[config.mk]
export PLATFORM = ihp-sg13g2
export DESIGN_NAME = vram_rect_fill
export DESIGN_NICKNAME = d
export VERILOG_FILES = /design/src/rtl/vram_rect_fill.sv
export SDC_FILE = /design/constraint.sdc
export NUM_CORES = 1
export LEC_CHECK = 0
export BUFFER_PORTS_ARGS = -buffer_cell sg13g2_buf_2
export CAP_MARGIN = 20
export CORE_ASPECT_RATIO = 1.2
export CORE_MARGIN = 22
export CORE_UTILIZATION = 35
export DETAILED_ROUTE_END_ITERATION = 8
export GPL_ROUTABILITY_DRIVEN = 0
export HOLD_SLACK_MARGIN = 0.12
export PLACE_DENSITY = 0.59
export REMOVE_ABC_BUFFERS = 1
export SYNTH_ARGS = -nofsm -noshare
export SYNTH_HDL_FRONTEND = slang
export SYNTH_SLANG_ARGS = --single-unit
[constraint.sdc]
create_clock -name clk -period 2.6 [get_ports clk]
set_input_delay 0.52 -clock clk [delete_from_list [all_inputs] [get_ports clk]]
set_output_delay 0.52 -clock clk [all_outputs]
set_load 0.005 [all_outputs]
[src/rtl/vram_rect_fill.sv]
// vram_rect_fill: rectangle fill engine that streams pixel writes through a single-word vram sel/wr/ack port.
// Define VRAM_FILL_CLIP_EN to clip rectangles to the framebuffer; otherwise addresses wrap linearly mod 2^24.
module vram_rect_fill #(
  parameter int FB_WIDTH  = 640,
  parameter int FB_HEIGHT = 480,
  parameter int COORD_W   = 12
)(
  input  logic               clk,
  input  logic               reset_n_i,
  input  logic               cmd_valid_i,
  output logic               cmd_ready_o,
  input  logic [COORD_W-1:0] cmd_x_i,
  input  logic [COORD_W-1:0] cmd_y_i,
  input  logic [COORD_W-1:0] cmd_w_i,
  input  logic [COORD_W-1:0] cmd_h_i,
  input  logic [15:0]        cmd_color_i,
  input  logic [3:0]         cmd_mask_i,
  input  logic [23:0]        base_address_i,
  output logic               busy_o,
  output logic               done_o,
  input  logic               vram_ack_i,
  output logic               vram_sel_o,
  output logic               vram_wr_o,
  output logic [3:0]         vram_mask_o,
  output logic [31:0]        vram_addr_o,
  output logic [15:0]        vram_data_out_o
);
  typedef enum logic [1:0] {IDLE, SETUP, WRITE, DONE} state_t;
  state_t r_state, w_next;
  logic [COORD_W-1:0] r_x, r_y, r_w, r_h;
  logic [15:0]        r_color;
  logic [3:0]         r_mask;
  logic [23:0]        r_base, r_row_base;
  logic [COORD_W:0]   r_cur_x, r_cur_y, r_x_end, r_y_end, w_x_end, w_y_end;
  logic               r_sel, w_empty, w_x_last, w_last;
`ifdef VRAM_FILL_CLIP_EN
  localparam logic [COORD_W:0] LP_XMAX = (COORD_W+1)'(FB_WIDTH);
  localparam logic [COORD_W:0] LP_YMAX = (COORD_W+1)'(FB_HEIGHT);
`endif
  always_comb begin
    w_x_end = {1'b0, r_x} + {1'b0, r_w};
    w_y_end = {1'b0, r_y} + {1'b0, r_h};
    w_empty = (r_w == '0) || (r_h == '0);
`ifdef VRAM_FILL_CLIP_EN
    w_x_end = (w_x_end > LP_XMAX) ? LP_XMAX : w_x_end;
    w_y_end = (w_y_end > LP_YMAX) ? LP_YMAX : w_y_end;
    w_empty = w_empty || ({1'b0, r_x} >= LP_XMAX) || ({1'b0, r_y} >= LP_YMAX);
`endif
  end
  assign w_x_last = (r_cur_x + 1'b1) >= r_x_end;
  assign w_last   = w_x_last && ((r_cur_y + 1'b1) >= r_y_end);
  always_ff @(posedge clk or negedge reset_n_i)
    if (!reset_n_i) r_state <= IDLE;
    else r_state <= w_next;
  always_comb begin
    w_next = r_state;
    case (r_state)
      IDLE:    w_next = cmd_valid_i ? SETUP : IDLE;
      SETUP:   w_next = w_empty ? DONE : WRITE;
      WRITE:   w_next = r_sel ? WRITE : DONE;
      default: w_next = IDLE;
    endcase
  end
  // r_sel falls one cycle before DONE so the last write's ack is fully retired
  always_ff @(posedge clk or negedge reset_n_i)
    if (!reset_n_i) begin
      {r_x, r_y, r_w, r_h} <= '0;
      r_color    <= '0;
      r_mask     <= '0;
      r_base     <= '0;
      r_row_base <= '0;
      {r_cur_x, r_cur_y, r_x_end, r_y_end} <= '0;
      r_sel      <= 1'b0;
    end else begin
      case (r_state)
        IDLE: if (cmd_valid_i) begin
          {r_x, r_y, r_w, r_h} <= {cmd_x_i, cmd_y_i, cmd_w_i, cmd_h_i};
          r_color <= cmd_color_i;
          r_mask  <= cmd_mask_i;
          r_base  <= base_address_i;
        end
        SETUP: begin
          r_x_end    <= w_x_end;
          r_y_end    <= w_y_end;
          r_cur_x    <= {1'b0, r_x};
          r_cur_y    <= {1'b0, r_y};
          r_row_base <= r_base + 24'(r_y) * 24'(FB_WIDTH);
          r_sel      <= !w_empty;
        end
        WRITE: if (r_sel && vram_ack_i) begin
          if (w_last) r_sel <= 1'b0;
          else if (w_x_last) begin
            r_cur_x    <= {1'b0, r_x};
            r_cur_y    <= r_cur_y + 1'b1;
            r_row_base <= r_row_base + 24'(FB_WIDTH);
          end else r_cur_x <= r_cur_x + 1'b1;
        end
        default: ;
      endcase
    end
  assign cmd_ready_o     = r_state == IDLE;
  assign busy_o          = r_state != IDLE;
  assign done_o          = r_state == DONE;
  assign vram_sel_o      = r_sel;
  assign vram_wr_o       = r_sel;
  assign vram_mask_o     = r_mask;
  assign vram_data_out_o = r_color;
  assign vram_addr_o     = {8'h00, r_row_base + 24'(r_cur_x)};
endmodule

==> impl_metrics.json, run 1 <==
{
  "dp.cells": 1521,
  "fin_hold_ws_ns": 0.287,
  "syn_area_um2": 20800,
  "row_count": 70,
  "cts_num_sinks": 171,
  "r2r_end": "r_row_base[22]",
  "crit_cells": 29,
  "clock_latency_ns": 0.37,
  "fin_tns_setup_ns": -7.53,
  "use_metal2": 0.171,
  "critPathMaxFanout": 3,
  "reg2reg_from": "r_y[1]",
  "crit_path_max_incr_delay_ns": 0.22,
  "numPortBuffers": 144,
  "grt.busiest_layer": "Metal2",
  "drt-initial-drc-count": 427,
  "yosysSeqAreaShare": 0.403,
  "cts_buffers": 49,
  "crit_end": "vram_addr_o[4]",
  "vias": 9996,
  "slew_headroom": 0.860,
  "diodes": 0,
  "max_freq_ghz": 0.298,
  "hp-class": "register to register",
  "grtUsagemetal4": 0.000624,
  "path_common_cell": "buf_1",
  "cp-startpoint": "r_row_base[0]",
  "dieArea_um2": 82900,
  "timing.reg2reg.setup_slack_ns": 0.12,
  "netlist_instances": 1328,
  "io_pins": 153,
  "synth_top_area_cell": "dfrbpq_1",
  "fin_crit_ns": 3.36,
  "outcome": "finished with violations",
  "wl_mm": 44.0,
  "synth_seq_cells": 171,
  "synth_top_area_share": 0.403,
  "drcViolationCount": 0,
  "fin_skew_ns": 0.00618,
  "grt_pass1_vias": 10149,
  "htreeDepth": 5,
  "clk_pin_slew_ns": 0.03,
  "cap_violations": 0,
  "grt_max_degree": 17,
  "synth.avg_cell_area_um2": 15.7,
  "rsz0062_at_grt": "true",
  "fillers": 3668,
  "vias_per_cell": 6.12,
  "routedWlPerCell_um": 27.0,
  "clk_path_buf_depth": 3,
  "ys_types": 39,
  "die_w_um": 266,
  "grt_pass1_wl_mm": 68.2,
  "crit_path_start_kind": "register",
  "multi_input_area_um2": 10600,
  "final_antenna_net_count": 0,
  "dr.pass1.iters": 5,
  "dp_hpwl_mm": 34.1,
  "grt_antenna_before_repair": 0,
  "area_delta_synth_final_pct": 16.2,
  "grtUsagemetal3": 0.112,
  "final_common_cell": "buf_1",
  "cpLargestDelayFamily": "buffers and inverters",
  "tapCellCount": 0,
  "cp.arrival_ns": 2.84,
  "finalNetCount": 1721,
  "synth_area_leaders": "dfrbpq_1 40%, mux2_1 9.3%, xnor2_1 7.5%",
  "seqCellArea_um2": 8380,
  "endpoint_kind": "primary output",
  "drive_gt1_frac": 0.162,
  "initial_utilization": 0.354,
  "track_usage": 0.0694,
  "critPathBufInv": 24,
  "dieHeight_um": 311,
  "crit_slowest_cell": "or3_2",
  "mostFrequentLayoutCells": "177 x buf_1, 169 x dfrbpq_1, 164 x buf_2",
  "drv_slew": 0,
  "rr_worst_depth": 15,
  "hold_viol_final": 0,
  "tightest_slew_ns": 0.352,
  "stdcell_count": 1634,
  "fin_ws_ns": -0.755,
  "cts_tree": "built",
  "crit_required_ns": 2.08,
  "grt.overflow.total": 0,
  "yosysWarnings": 1,
  "drv_fanout": 1,
  "synth_ff_type": "dfrbpq_1",
  "violations": "max-fanout violations, negative setup slack",
  "post_cts_hold_buffer_count": 0,
  "cts_root_buf": "buf_8",
  "setup_viol": 16,
  "core-area_um2": 58800,
  "timing.final.crit_share": 1.29,
  "path_class": "register to primary output"
}
-- kinds of logic (layout without fill, tap and decap cells) --
family          count (synthesis)  after routing  synth area share
other cells                     1              8          0.000349
flops                         171            171             0.403
xor+xnor                      130            130            0.0908
simple gates                  392            392             0.162
compound gates                333            333             0.162
buf+inv                       194            493            0.0887
mux                           107            107            0.0934
-- area by class of cell --
| cell class | count | area share |
|---|---|---|
| Inverter | 74 | 0.0168 |
| Clock inverter | 11 | 0.00248 |
| Sequential cell | 171 | 0.347 |
| Timing Repair Buffer | 359 | 0.130 |
| Tie cell | 8 | 0.00240 |
| Multi-Input combinational cell | 962 | 0.439 |
| Clock buffer | 49 | 0.0623 |
-- routing by layer --
metal / share of wire / routed length, um
Metal5: 0.000023 / 1
Metal4: 0.019 / 834
Metal2: 0.53 / 23500
Metal3: 0.45 / 19700
-- flip-flops by register name (all words and copies together), names as in the netlist --
name,count
r_y,12
r_x,12
r_cur_y,13
vram_sel_o,1
vram_mask_o,4
r_h,12
r_row_base,24
r_cur_x,13
vram_data_out_o,16
r_y_end,13
r_state,2
r_w,12
r_base,24
r_x_end,13
-- worst reg2reg max path: stages, from the launching register on --
cell and delay, ns:
dfrbpq_1 0.25, buf_1 0.14, o21ai_1 0.16, a21oi_1 0.11, mux2_1 0.14, xnor2_1 0.15
nor2_1 0.10, o21ai_1 0.14, a22oi_1 0.19, and2_1 0.15, a21oi_1 0.09, a22oi_1 0.14
nor2_2 0.11, a221oi_1 0.21, a21oi_1 0.12, nor4_2 0.14
-- cell usage after synthesis, types with 2 or more instances --
library cell / count
o21ai_1: 155
a21oi_2: 5
xnor2_1: 108
nor4_1: 6
nand2b_1: 29
and4_1: 5
nand4_1: 10
buf_1: 67
nor2b_1: 12
buf_8: 29
nor2_2: 5
inv_2: 2
nor2_1: 77
nand2_2: 2
and3_1: 10
a21o_2: 2
or2_1: 11
mux2_1: 107
nor3_1: 26
a22oi_1: 47
nand3_1: 41
nand2_1: 122
nand3b_1: 2
or3_1: 3
xor2_1: 22
a21oi_1: 77
buf_4: 9
and2_1: 24
a221oi_1: 25
buf_2: 15
nor4_2: 3
inv_1: 72
dfrbpq_1: 171
a21o_1: 22
-- per-stage QoR --
step           worst slack (ns)  area (um^2)  utilization
3_3_place_gp             -0.133        22000        0.374
3_5_place_dp             -0.176        22000        0.374
5_1_grt                  -0.908        24200        0.411
6_report                 -0.755        24200        0.411
2_1_floorplan            -0.539        19400            -
4_1_cts                  -0.558        24000        0.408
-- how the worst min path moves through the flow --
| stage | to | cells past startpoint | from | slack [ns] |
|---|---|---|---|---|
| 2_1_floorplan | r_x_end[4] | 2 | r_x_end[4] | 0.26 |
| 3_3_place_gp | r_x_end[4] | 2 | r_x_end[4] | 0.28 |
| 3_5_place_dp | r_x_end[4] | 2 | r_x_end[4] | 0.28 |
| 4_1_cts | r_x_end[4] | 2 | r_x_end[4] | 0.29 |
| 5_1_grt | r_base[10] | 2 | base_address_i[10] | 0.29 |
| 6_report | r_x_end[4] | 2 | r_x_end[4] | 0.29 |
-- what timing repair did --
item | in CTS | in global routing
gates resized for setup | 8 | 38
endpoints found under the setup margin | 28 | 59
pin swaps | 11 | 21
setup buffers | 82 | 26
Power of run 1 is not shown: default switching activity piles up to over one toggle a cycle in this logic, so the estimate is an artifact.
==> inputs of run 2 (changes only) <==
--- a/config.mk
+++ b/config.mk
@@ -10,6 +10,7 @@
 export CORE_ASPECT_RATIO = 1.2
 export CORE_MARGIN = 22
 export CORE_UTILIZATION = 35
+export CTS_CLUSTER_DIAMETER = 200
 export DETAILED_ROUTE_END_ITERATION = 8
 export GPL_ROUTABILITY_DRIVEN = 0
 export HOLD_SLACK_MARGIN = 0.12
==> constraint.sdc (replaced) <==
create_clock -name clk -period 2.6 [get_ports clk]
set_input_delay 0.52 -clock clk [delete_from_list [all_inputs] [get_ports clk]]
set_output_delay 0.52 -clock clk [all_outputs]
set_load 0.01 [all_outputs]
==> impl_metrics.json, run 2 (synthesized netlist as in run 1, its figures left out) <==
{
  "rsz0062_at_grt": "true",
  "cap_violations": 0,
  "vias_per_cell": 6.15,
  "routedWlPerCell_um": 26.8,
  "clock_latency_ns": 0.38,
  "cp.arrival_ns": 2.66,
  "dp.cells": 1526,
  "crit_path_start_kind": "register",
  "max_freq_ghz": 0.315,
  "drive_gt1_frac": 0.169,
  "cts_num_sinks": 171,
  "core-area_um2": 58800,
  "dieArea_um2": 82900,
  "path_class": "register to primary output",
  "grt.overflow.total": 0,
  "timing.reg2reg.setup_slack_ns": 0.13,
  "diodes": 0,
  "fillers": 3664,
  "drv_slew": 0,
  "track_usage": 0.0696,
  "endpoint_kind": "primary output",
  "io_pins": 153,
  "post_cts_hold_buffer_count": 0,
  "fin_skew_ns": 0.00701,
  "mostFrequentLayoutCells": "173 x buf_1, 171 x buf_2, 167 x dfrbpq_1",
  "dr.pass1.iters": 5,
  "final_antenna_net_count": 0,
  "grt_pass1_wl_mm": 68.7,
  "crit_required_ns": 2.08,
  "drv_fanout": 1,
  "post-place-ws_ns": -0.172,
  "stdcell_count": 1631,
  "initial_utilization": 0.354,
  "hold_viol_final": 0,
  "utilization": 0.410,
  "whs_path_depth": 2,
  "fin_ws_ns": -0.577,
  "timing.final.crit_share": 1.22,
  "wl_mm": 43.8,
  "dieHeight_um": 311,
  "dp_hpwl_mm": 34.3,
  "clk_path_buf_depth": 3,
  "grt_pass1_vias": 10326,
  "final_common_cell": "buf_1",
  "drcViolationCount": 0,
  "critPathMaxFanout": 3,
  "grt_max_degree": 17,
  "fin_crit_ns": 3.18,
  "clk_pin_slew_ns": 0.03,
  "violations": "max-fanout violations, negative setup slack",
  "fin_tns_setup_ns": -6.67,
  "slew_headroom": 0.829,
  "cts_tree": "built",
  "grt_antenna_before_repair": 0,
  "row_count": 70,
  "finalNetCount": 1718,
  "tapCellCount": 0,
  "cts_buffers": 49,
  "die_w_um": 266,
  "cts_root_buf": "buf_8",
  "numPortBuffers": 144,
  "vias": 10025,
  "hp-class": "register to register",
  "htreeDepth": 5,
  "area_delta_synth_final_pct": 15.9,
  "setup_viol": 14,
  "drt-initial-drc-count": 366,
  "tightest_slew_ns": 0.429,
  "outcome": "finished with violations",
  "rr_worst_depth": 18
}
run 2: changes by cell type in the layout (fill, tap and decap cells not counted), moves of 3 or more:
cell	previous run	this run
buf_1	177	173
buf_2	164	171
buf_4	6	3
buf_8	45	42
run 2: metal layers:
layer	up-vias	global-route usage	wire (um)
Metal1	5266	-	-
Metal2	4588	0.172	23100
Metal5	-	0	12
Metal3	169	0.113	19900
Metal4	2	0.000104	802
run 2: area by class of cell:
cell class / instances / area, um^2 / area share
clock inverters: 11 / 59.9 / 0.00248
multi-input cells: 962 / 10600 / 0.441
tie cells: 8 / 58.1 / 0.00241
clock buffers: 49 / 1500 / 0.0624
repair buffers: 356 / 3060 / 0.127
flip-flops and latches: 171 / 8380 / 0.348
inverters: 74 / 406 / 0.0169
run 2: worst max-delay path, stage by stage (launching register included):
cell and delay [ns]:
dfrbpq_1 0.18, a22oi_1 0.10, or3_2 0.14, nand3_1 0.10, a221oi_1 0.19, o21ai_1 0.13
a221oi_1 0.16, buf_2 0.12, o21ai_1 0.10, a221oi_1 0.18, a21o_1 0.14, a221oi_1 0.06
o21ai_1 0.17, nor2_2 0.09, buf_1 0.09, buf_8 0.08, nand2b_1 0.05, xnor2_1 0.09
buf_2 0.10
run 2: path summary, 6_finish.rpt:
check / start / end
worst max-delay path: r_row_base[0] / vram_addr_o[17]
worst min-delay path: r_base[3] / r_row_base[3]
worst max register to register: r_cur_x[2] / r_row_base[19]
worst min register to register: r_base[3] / r_row_base[3]
max in group asynchronous: reset_n_i / r_state[0]
min in group asynchronous: reset_n_i / r_cur_x[10]
run 2: through the flow:
stage	cell area (um^2)	hold slack, ns
2_1_floorplan	19400	0.262
3_3_place_gp	22100	0.276
3_5_place_dp	22100	0.282
4_1_cts	23900	0.290
5_1_grt	24100	0.284
6_report	24100	0.288
run 2: what timing repair did:
action,in CTS,in global routing
resized for setup,8,33
setup buffers,63,22
setup endpoints to repair,16,63
pin swaps,11,28
Power of run 2 is left out for the same reason.
==> inputs of run 3 (changes only) <==
--- a/config.mk
+++ b/config.mk
@@ -5,10 +5,10 @@
 export SDC_FILE = /design/constraint.sdc
 export NUM_CORES = 1
 export LEC_CHECK = 0
+export ABC_AREA = 1
 export BUFFER_PORTS_ARGS = -buffer_cell sg13g2_buf_2
 export CAP_MARGIN = 20
 export CORE_ASPECT_RATIO = 1.2
-export CORE_MARGIN = 22
 export CORE_UTILIZATION = 35
 export CTS_CLUSTER_DIAMETER = 200
 export DETAILED_ROUTE_END_ITERATION = 8
@@ -16,6 +16,7 @@
 export HOLD_SLACK_MARGIN = 0.12
 export PLACE_DENSITY = 0.59
 export REMOVE_ABC_BUFFERS = 1
+export SLEW_MARGIN = 20
 export SYNTH_ARGS = -nofsm -noshare
 export SYNTH_HDL_FRONTEND = slang
 export SYNTH_SLANG_ARGS = --single-unit
==> impl_metrics.json, run 3 <==
{
  "synth_commonest_cells": "173 x nor2_1, 171 x dfrbpq_1, 159 x a21oi_1, 159 x inv_1, 155 x nand2_1",
  "violations": "max-fanout violations, negative setup slack",
  "dieHeight_um": 289,
  "hp-class": "register to register",
  "htreeDepth": 5,
  "synth.avg_cell_area_um2": 14.5,
  "grt_max_degree": 17,
  "critPathMaxFanout": 5,
  "routedWlPerCell_um": 23.7,
  "hold_viol_final": 0,
  "yosysMostFrequentCell": "nor2_1",
  "crit_path_start_kind": "register",
  "grt_pass1_wl_mm": 58.8,
  "finalNetCount": 1666,
  "synth_comb_area_leader": "simple AND/OR/NAND/NOR gates",
  "io_pins": 153,
  "cpLargestDelayFamily": "compound AO/OA/AOI/OAI gates",
  "cts_root_buf": "buf_8",
  "dp_hpwl_mm": 29.7,
  "vias": 8849,
  "wl_mm": 37.4,
  "dieArea_um2": 71300,
  "area_delta_synth_final_pct": 17.4,
  "critPathBufInv": 3,
  "drive_gt1_frac": 0.176,
  "synth-xor-area-share": 0.0840,
  "cts_tree": "built",
  "rsz0062_at_grt": "true",
  "initial_utilization": 0.357,
  "yosysWarnings": 1,
  "grt_pass1_vias": 9194,
  "track_usage": 0.0695,
  "whs_path_depth": 2,
  "hp-start": "r_cur_y[3]",
  "vias_per_cell": 5.60,
  "fin_crit_ns": 2.90,
  "outcome": "finished with violations",
  "ys_types": 34,
  "synth_seq_cells": 171,
  "post_cts_hold_buffer_count": 0,
  "reg2reg_from": "r_cur_x[1]",
  "crit_path_max_incr_delay_ns": 0.18,
  "max_freq_ghz": 0.345,
  "numPortBuffers": 144,
  "final_common_cell": "nor2_1",
  "row_count": 66,
  "hold_end": "r_cur_y[3]",
  "timing.reg2reg.setup_slack_ns": 0.20,
  "diodes": 0,
  "fin_ws_ns": -0.296,
  "cts_num_sinks": 171,
  "setup_viol": 11,
  "die_w_um": 247,
  "synth_compound_area_frac": 0.135,
  "syn_area_um2": 18800,
  "fin_skew_ns": 0.00575,
  "yosysSeqAreaShare": 0.445,
  "grt_antenna_before_repair": 0,
  "drv_slew": 0,
  "dr.pass1.iters": 4,
  "rr_worst_depth": 22,
  "timing.final.crit_share": 1.11,
  "synth_top_area_cell": "dfrbpq_1",
  "synth_area_leaders": "dfrbpq_1 44%, a21oi_1 7.7%, xnor2_1 6.7%",
  "tapCellCount": 0,
  "tightest_slew_ns": 0.258,
  "r2r_end": "r_cur_x[9]",
  "synth_top_area_share": 0.445,
  "cts_buffers": 49,
  "synthSimpleGateAreaFrac": 0.203,
  "grt.overflow.total": 0,
  "crit_required_ns": 2.08,
  "cp.arrival_ns": 2.38,
  "mostFrequentLayoutCells": "171 x nor2_1, 169 x inv_1, 165 x dfrbpq_1",
  "drv_fanout": 1,
  "cap_violations": 0,
  "crit_slowest_cell": "dfrbpq_2",
  "path_common_cell": "a21oi_2",
  "endpoint_kind": "primary output",
  "fin_tns_setup_ns": -2.56,
  "path_class": "register to primary output",
  "drt-initial-drc-count": 332,
  "clock_latency_ns": 0.38,
  "clk_path_buf_depth": 3,
  "clk_pin_slew_ns": 0.03,
  "fillers": 3312,
  "synth_ff_type": "dfrbpq_1",
  "final_antenna_net_count": 0,
  "synthMuxAreaShare": 0.0425,
  "slew_headroom": 0.897,
  "core-area_um2": 52700,
  "netlist_instances": 1299,
  "path_cells": "xnor2_1, nor2_2, a21oi_2, a21oi_2, o21ai_1, a21oi_2, o21ai_1, o21ai_1, inv_1, a21oi_2, nand2_2, nand2b_1, nand3_1, nand2_1, nand3_1, nand2_2, nand3_1, buf_4, nor2_2, xnor2_1, buf_2",
  "drcViolationCount": 0
}
-- run 3: changes by cell type in the layout (fill, tap and decap cells not counted), sizes merged, moves of 21 or more --
cell    previous run  this run
inv               85       176
buf              405       328
nor2              82       181
mux2             107        44
a21oi             82       164
a221oi            25         3
xnor2            108        87
nand2            124       182
a22oi             47        14
o21ai            155        80
-- run 3: worst max-delay path by stage --
| stage | start | end | depth (start not counted) |
|---|---|---|---|
| 2_1_floorplan | cmd_valid_i | r_y[0] | 2 |
| 6_report | r_row_base[1] | vram_addr_o[21] | 21 |
| 3_3_place_gp | r_cur_x[1] | vram_addr_o[22] | 20 |
| 5_1_grt | r_row_base[1] | vram_addr_o[21] | 21 |
| 3_5_place_dp | r_cur_x[1] | vram_addr_o[21] | 20 |
| 4_1_cts | r_row_base[1] | vram_addr_o[21] | 21 |
-- run 3: cell families after synthesis --
| family | after synthesis |
|---|---|
| simple gates | 473 |
| buf+inv | 231 |
| other cells | 1 |
| xor+xnor | 109 |
| compound gates | 270 |
| mux | 44 |
| flops | 171 |
-- run 3: final cells by class --
class                   count  area (um^2)  share of cell area
clock buffers              49         1500              0.0681
clock inverters            11         59.9             0.00271
inverters                 165          911              0.0412
multi-input cells         896         8790               0.398
flip-flops and latches    171         8390               0.380
tie cells                   8         58.1             0.00263
repair buffers            279         2380               0.108
-- run 3: stage by stage --
stage                     utilization  setup slack (ns)  instances  hold slack (ns)  area [um^2]
final                           0.419            -0.296       1579            0.291        22100
after global routing            0.419            -0.632       1579            0.279        22100
after CTS                       0.416            -0.375       1568            0.287        21900
after detailed placement        0.385            0.0436       1501            0.282        20300
after global placement          0.385            0.0685       1501            0.281        20300
after floorplan                     -            -0.636       1240            0.267        18100
-- run 3: worst register-to-register path, stage delays in order, from the launching register on --
cell and delay [ns]:
dfrbpq_1 0.19, buf_2 0.12, nand2_2 0.08, nor2_2 0.08, nand2_2 0.08, nor2_2 0.11, nand2_2 0.09, nor2_2 0.09
nand2_2 0.07, nor2_2 0.08, nand2_2 0.08, nor2_2 0.07, nand2_1 0.07, xnor2_1 0.12, buf_1 0.09, o21ai_1 0.16
buf_1 0.11, nand2_1 0.08, buf_2 0.14, buf_1 0.15, a21oi_1 0.11, o21ai_1 0.06, o21ai_1 0.06
-- run 3: timing repair --
action / CTS / global route
endpoints found under the setup margin: 12 / 54
setup buffers: 7 / 11
resized for setup: 6 / 23
pin swaps: 2 / 17
-- run 3: layer usage --
layer / track usage / wire (um) / share of wire
Metal2: 0.169 / 19800 / 0.53
Metal4: 0.00164 / 806 / 0.022
Metal3: 0.113 / 16800 / 0.45
Metal5: 0 / 0 / 0
Power of run 3 is left out for the same reason.
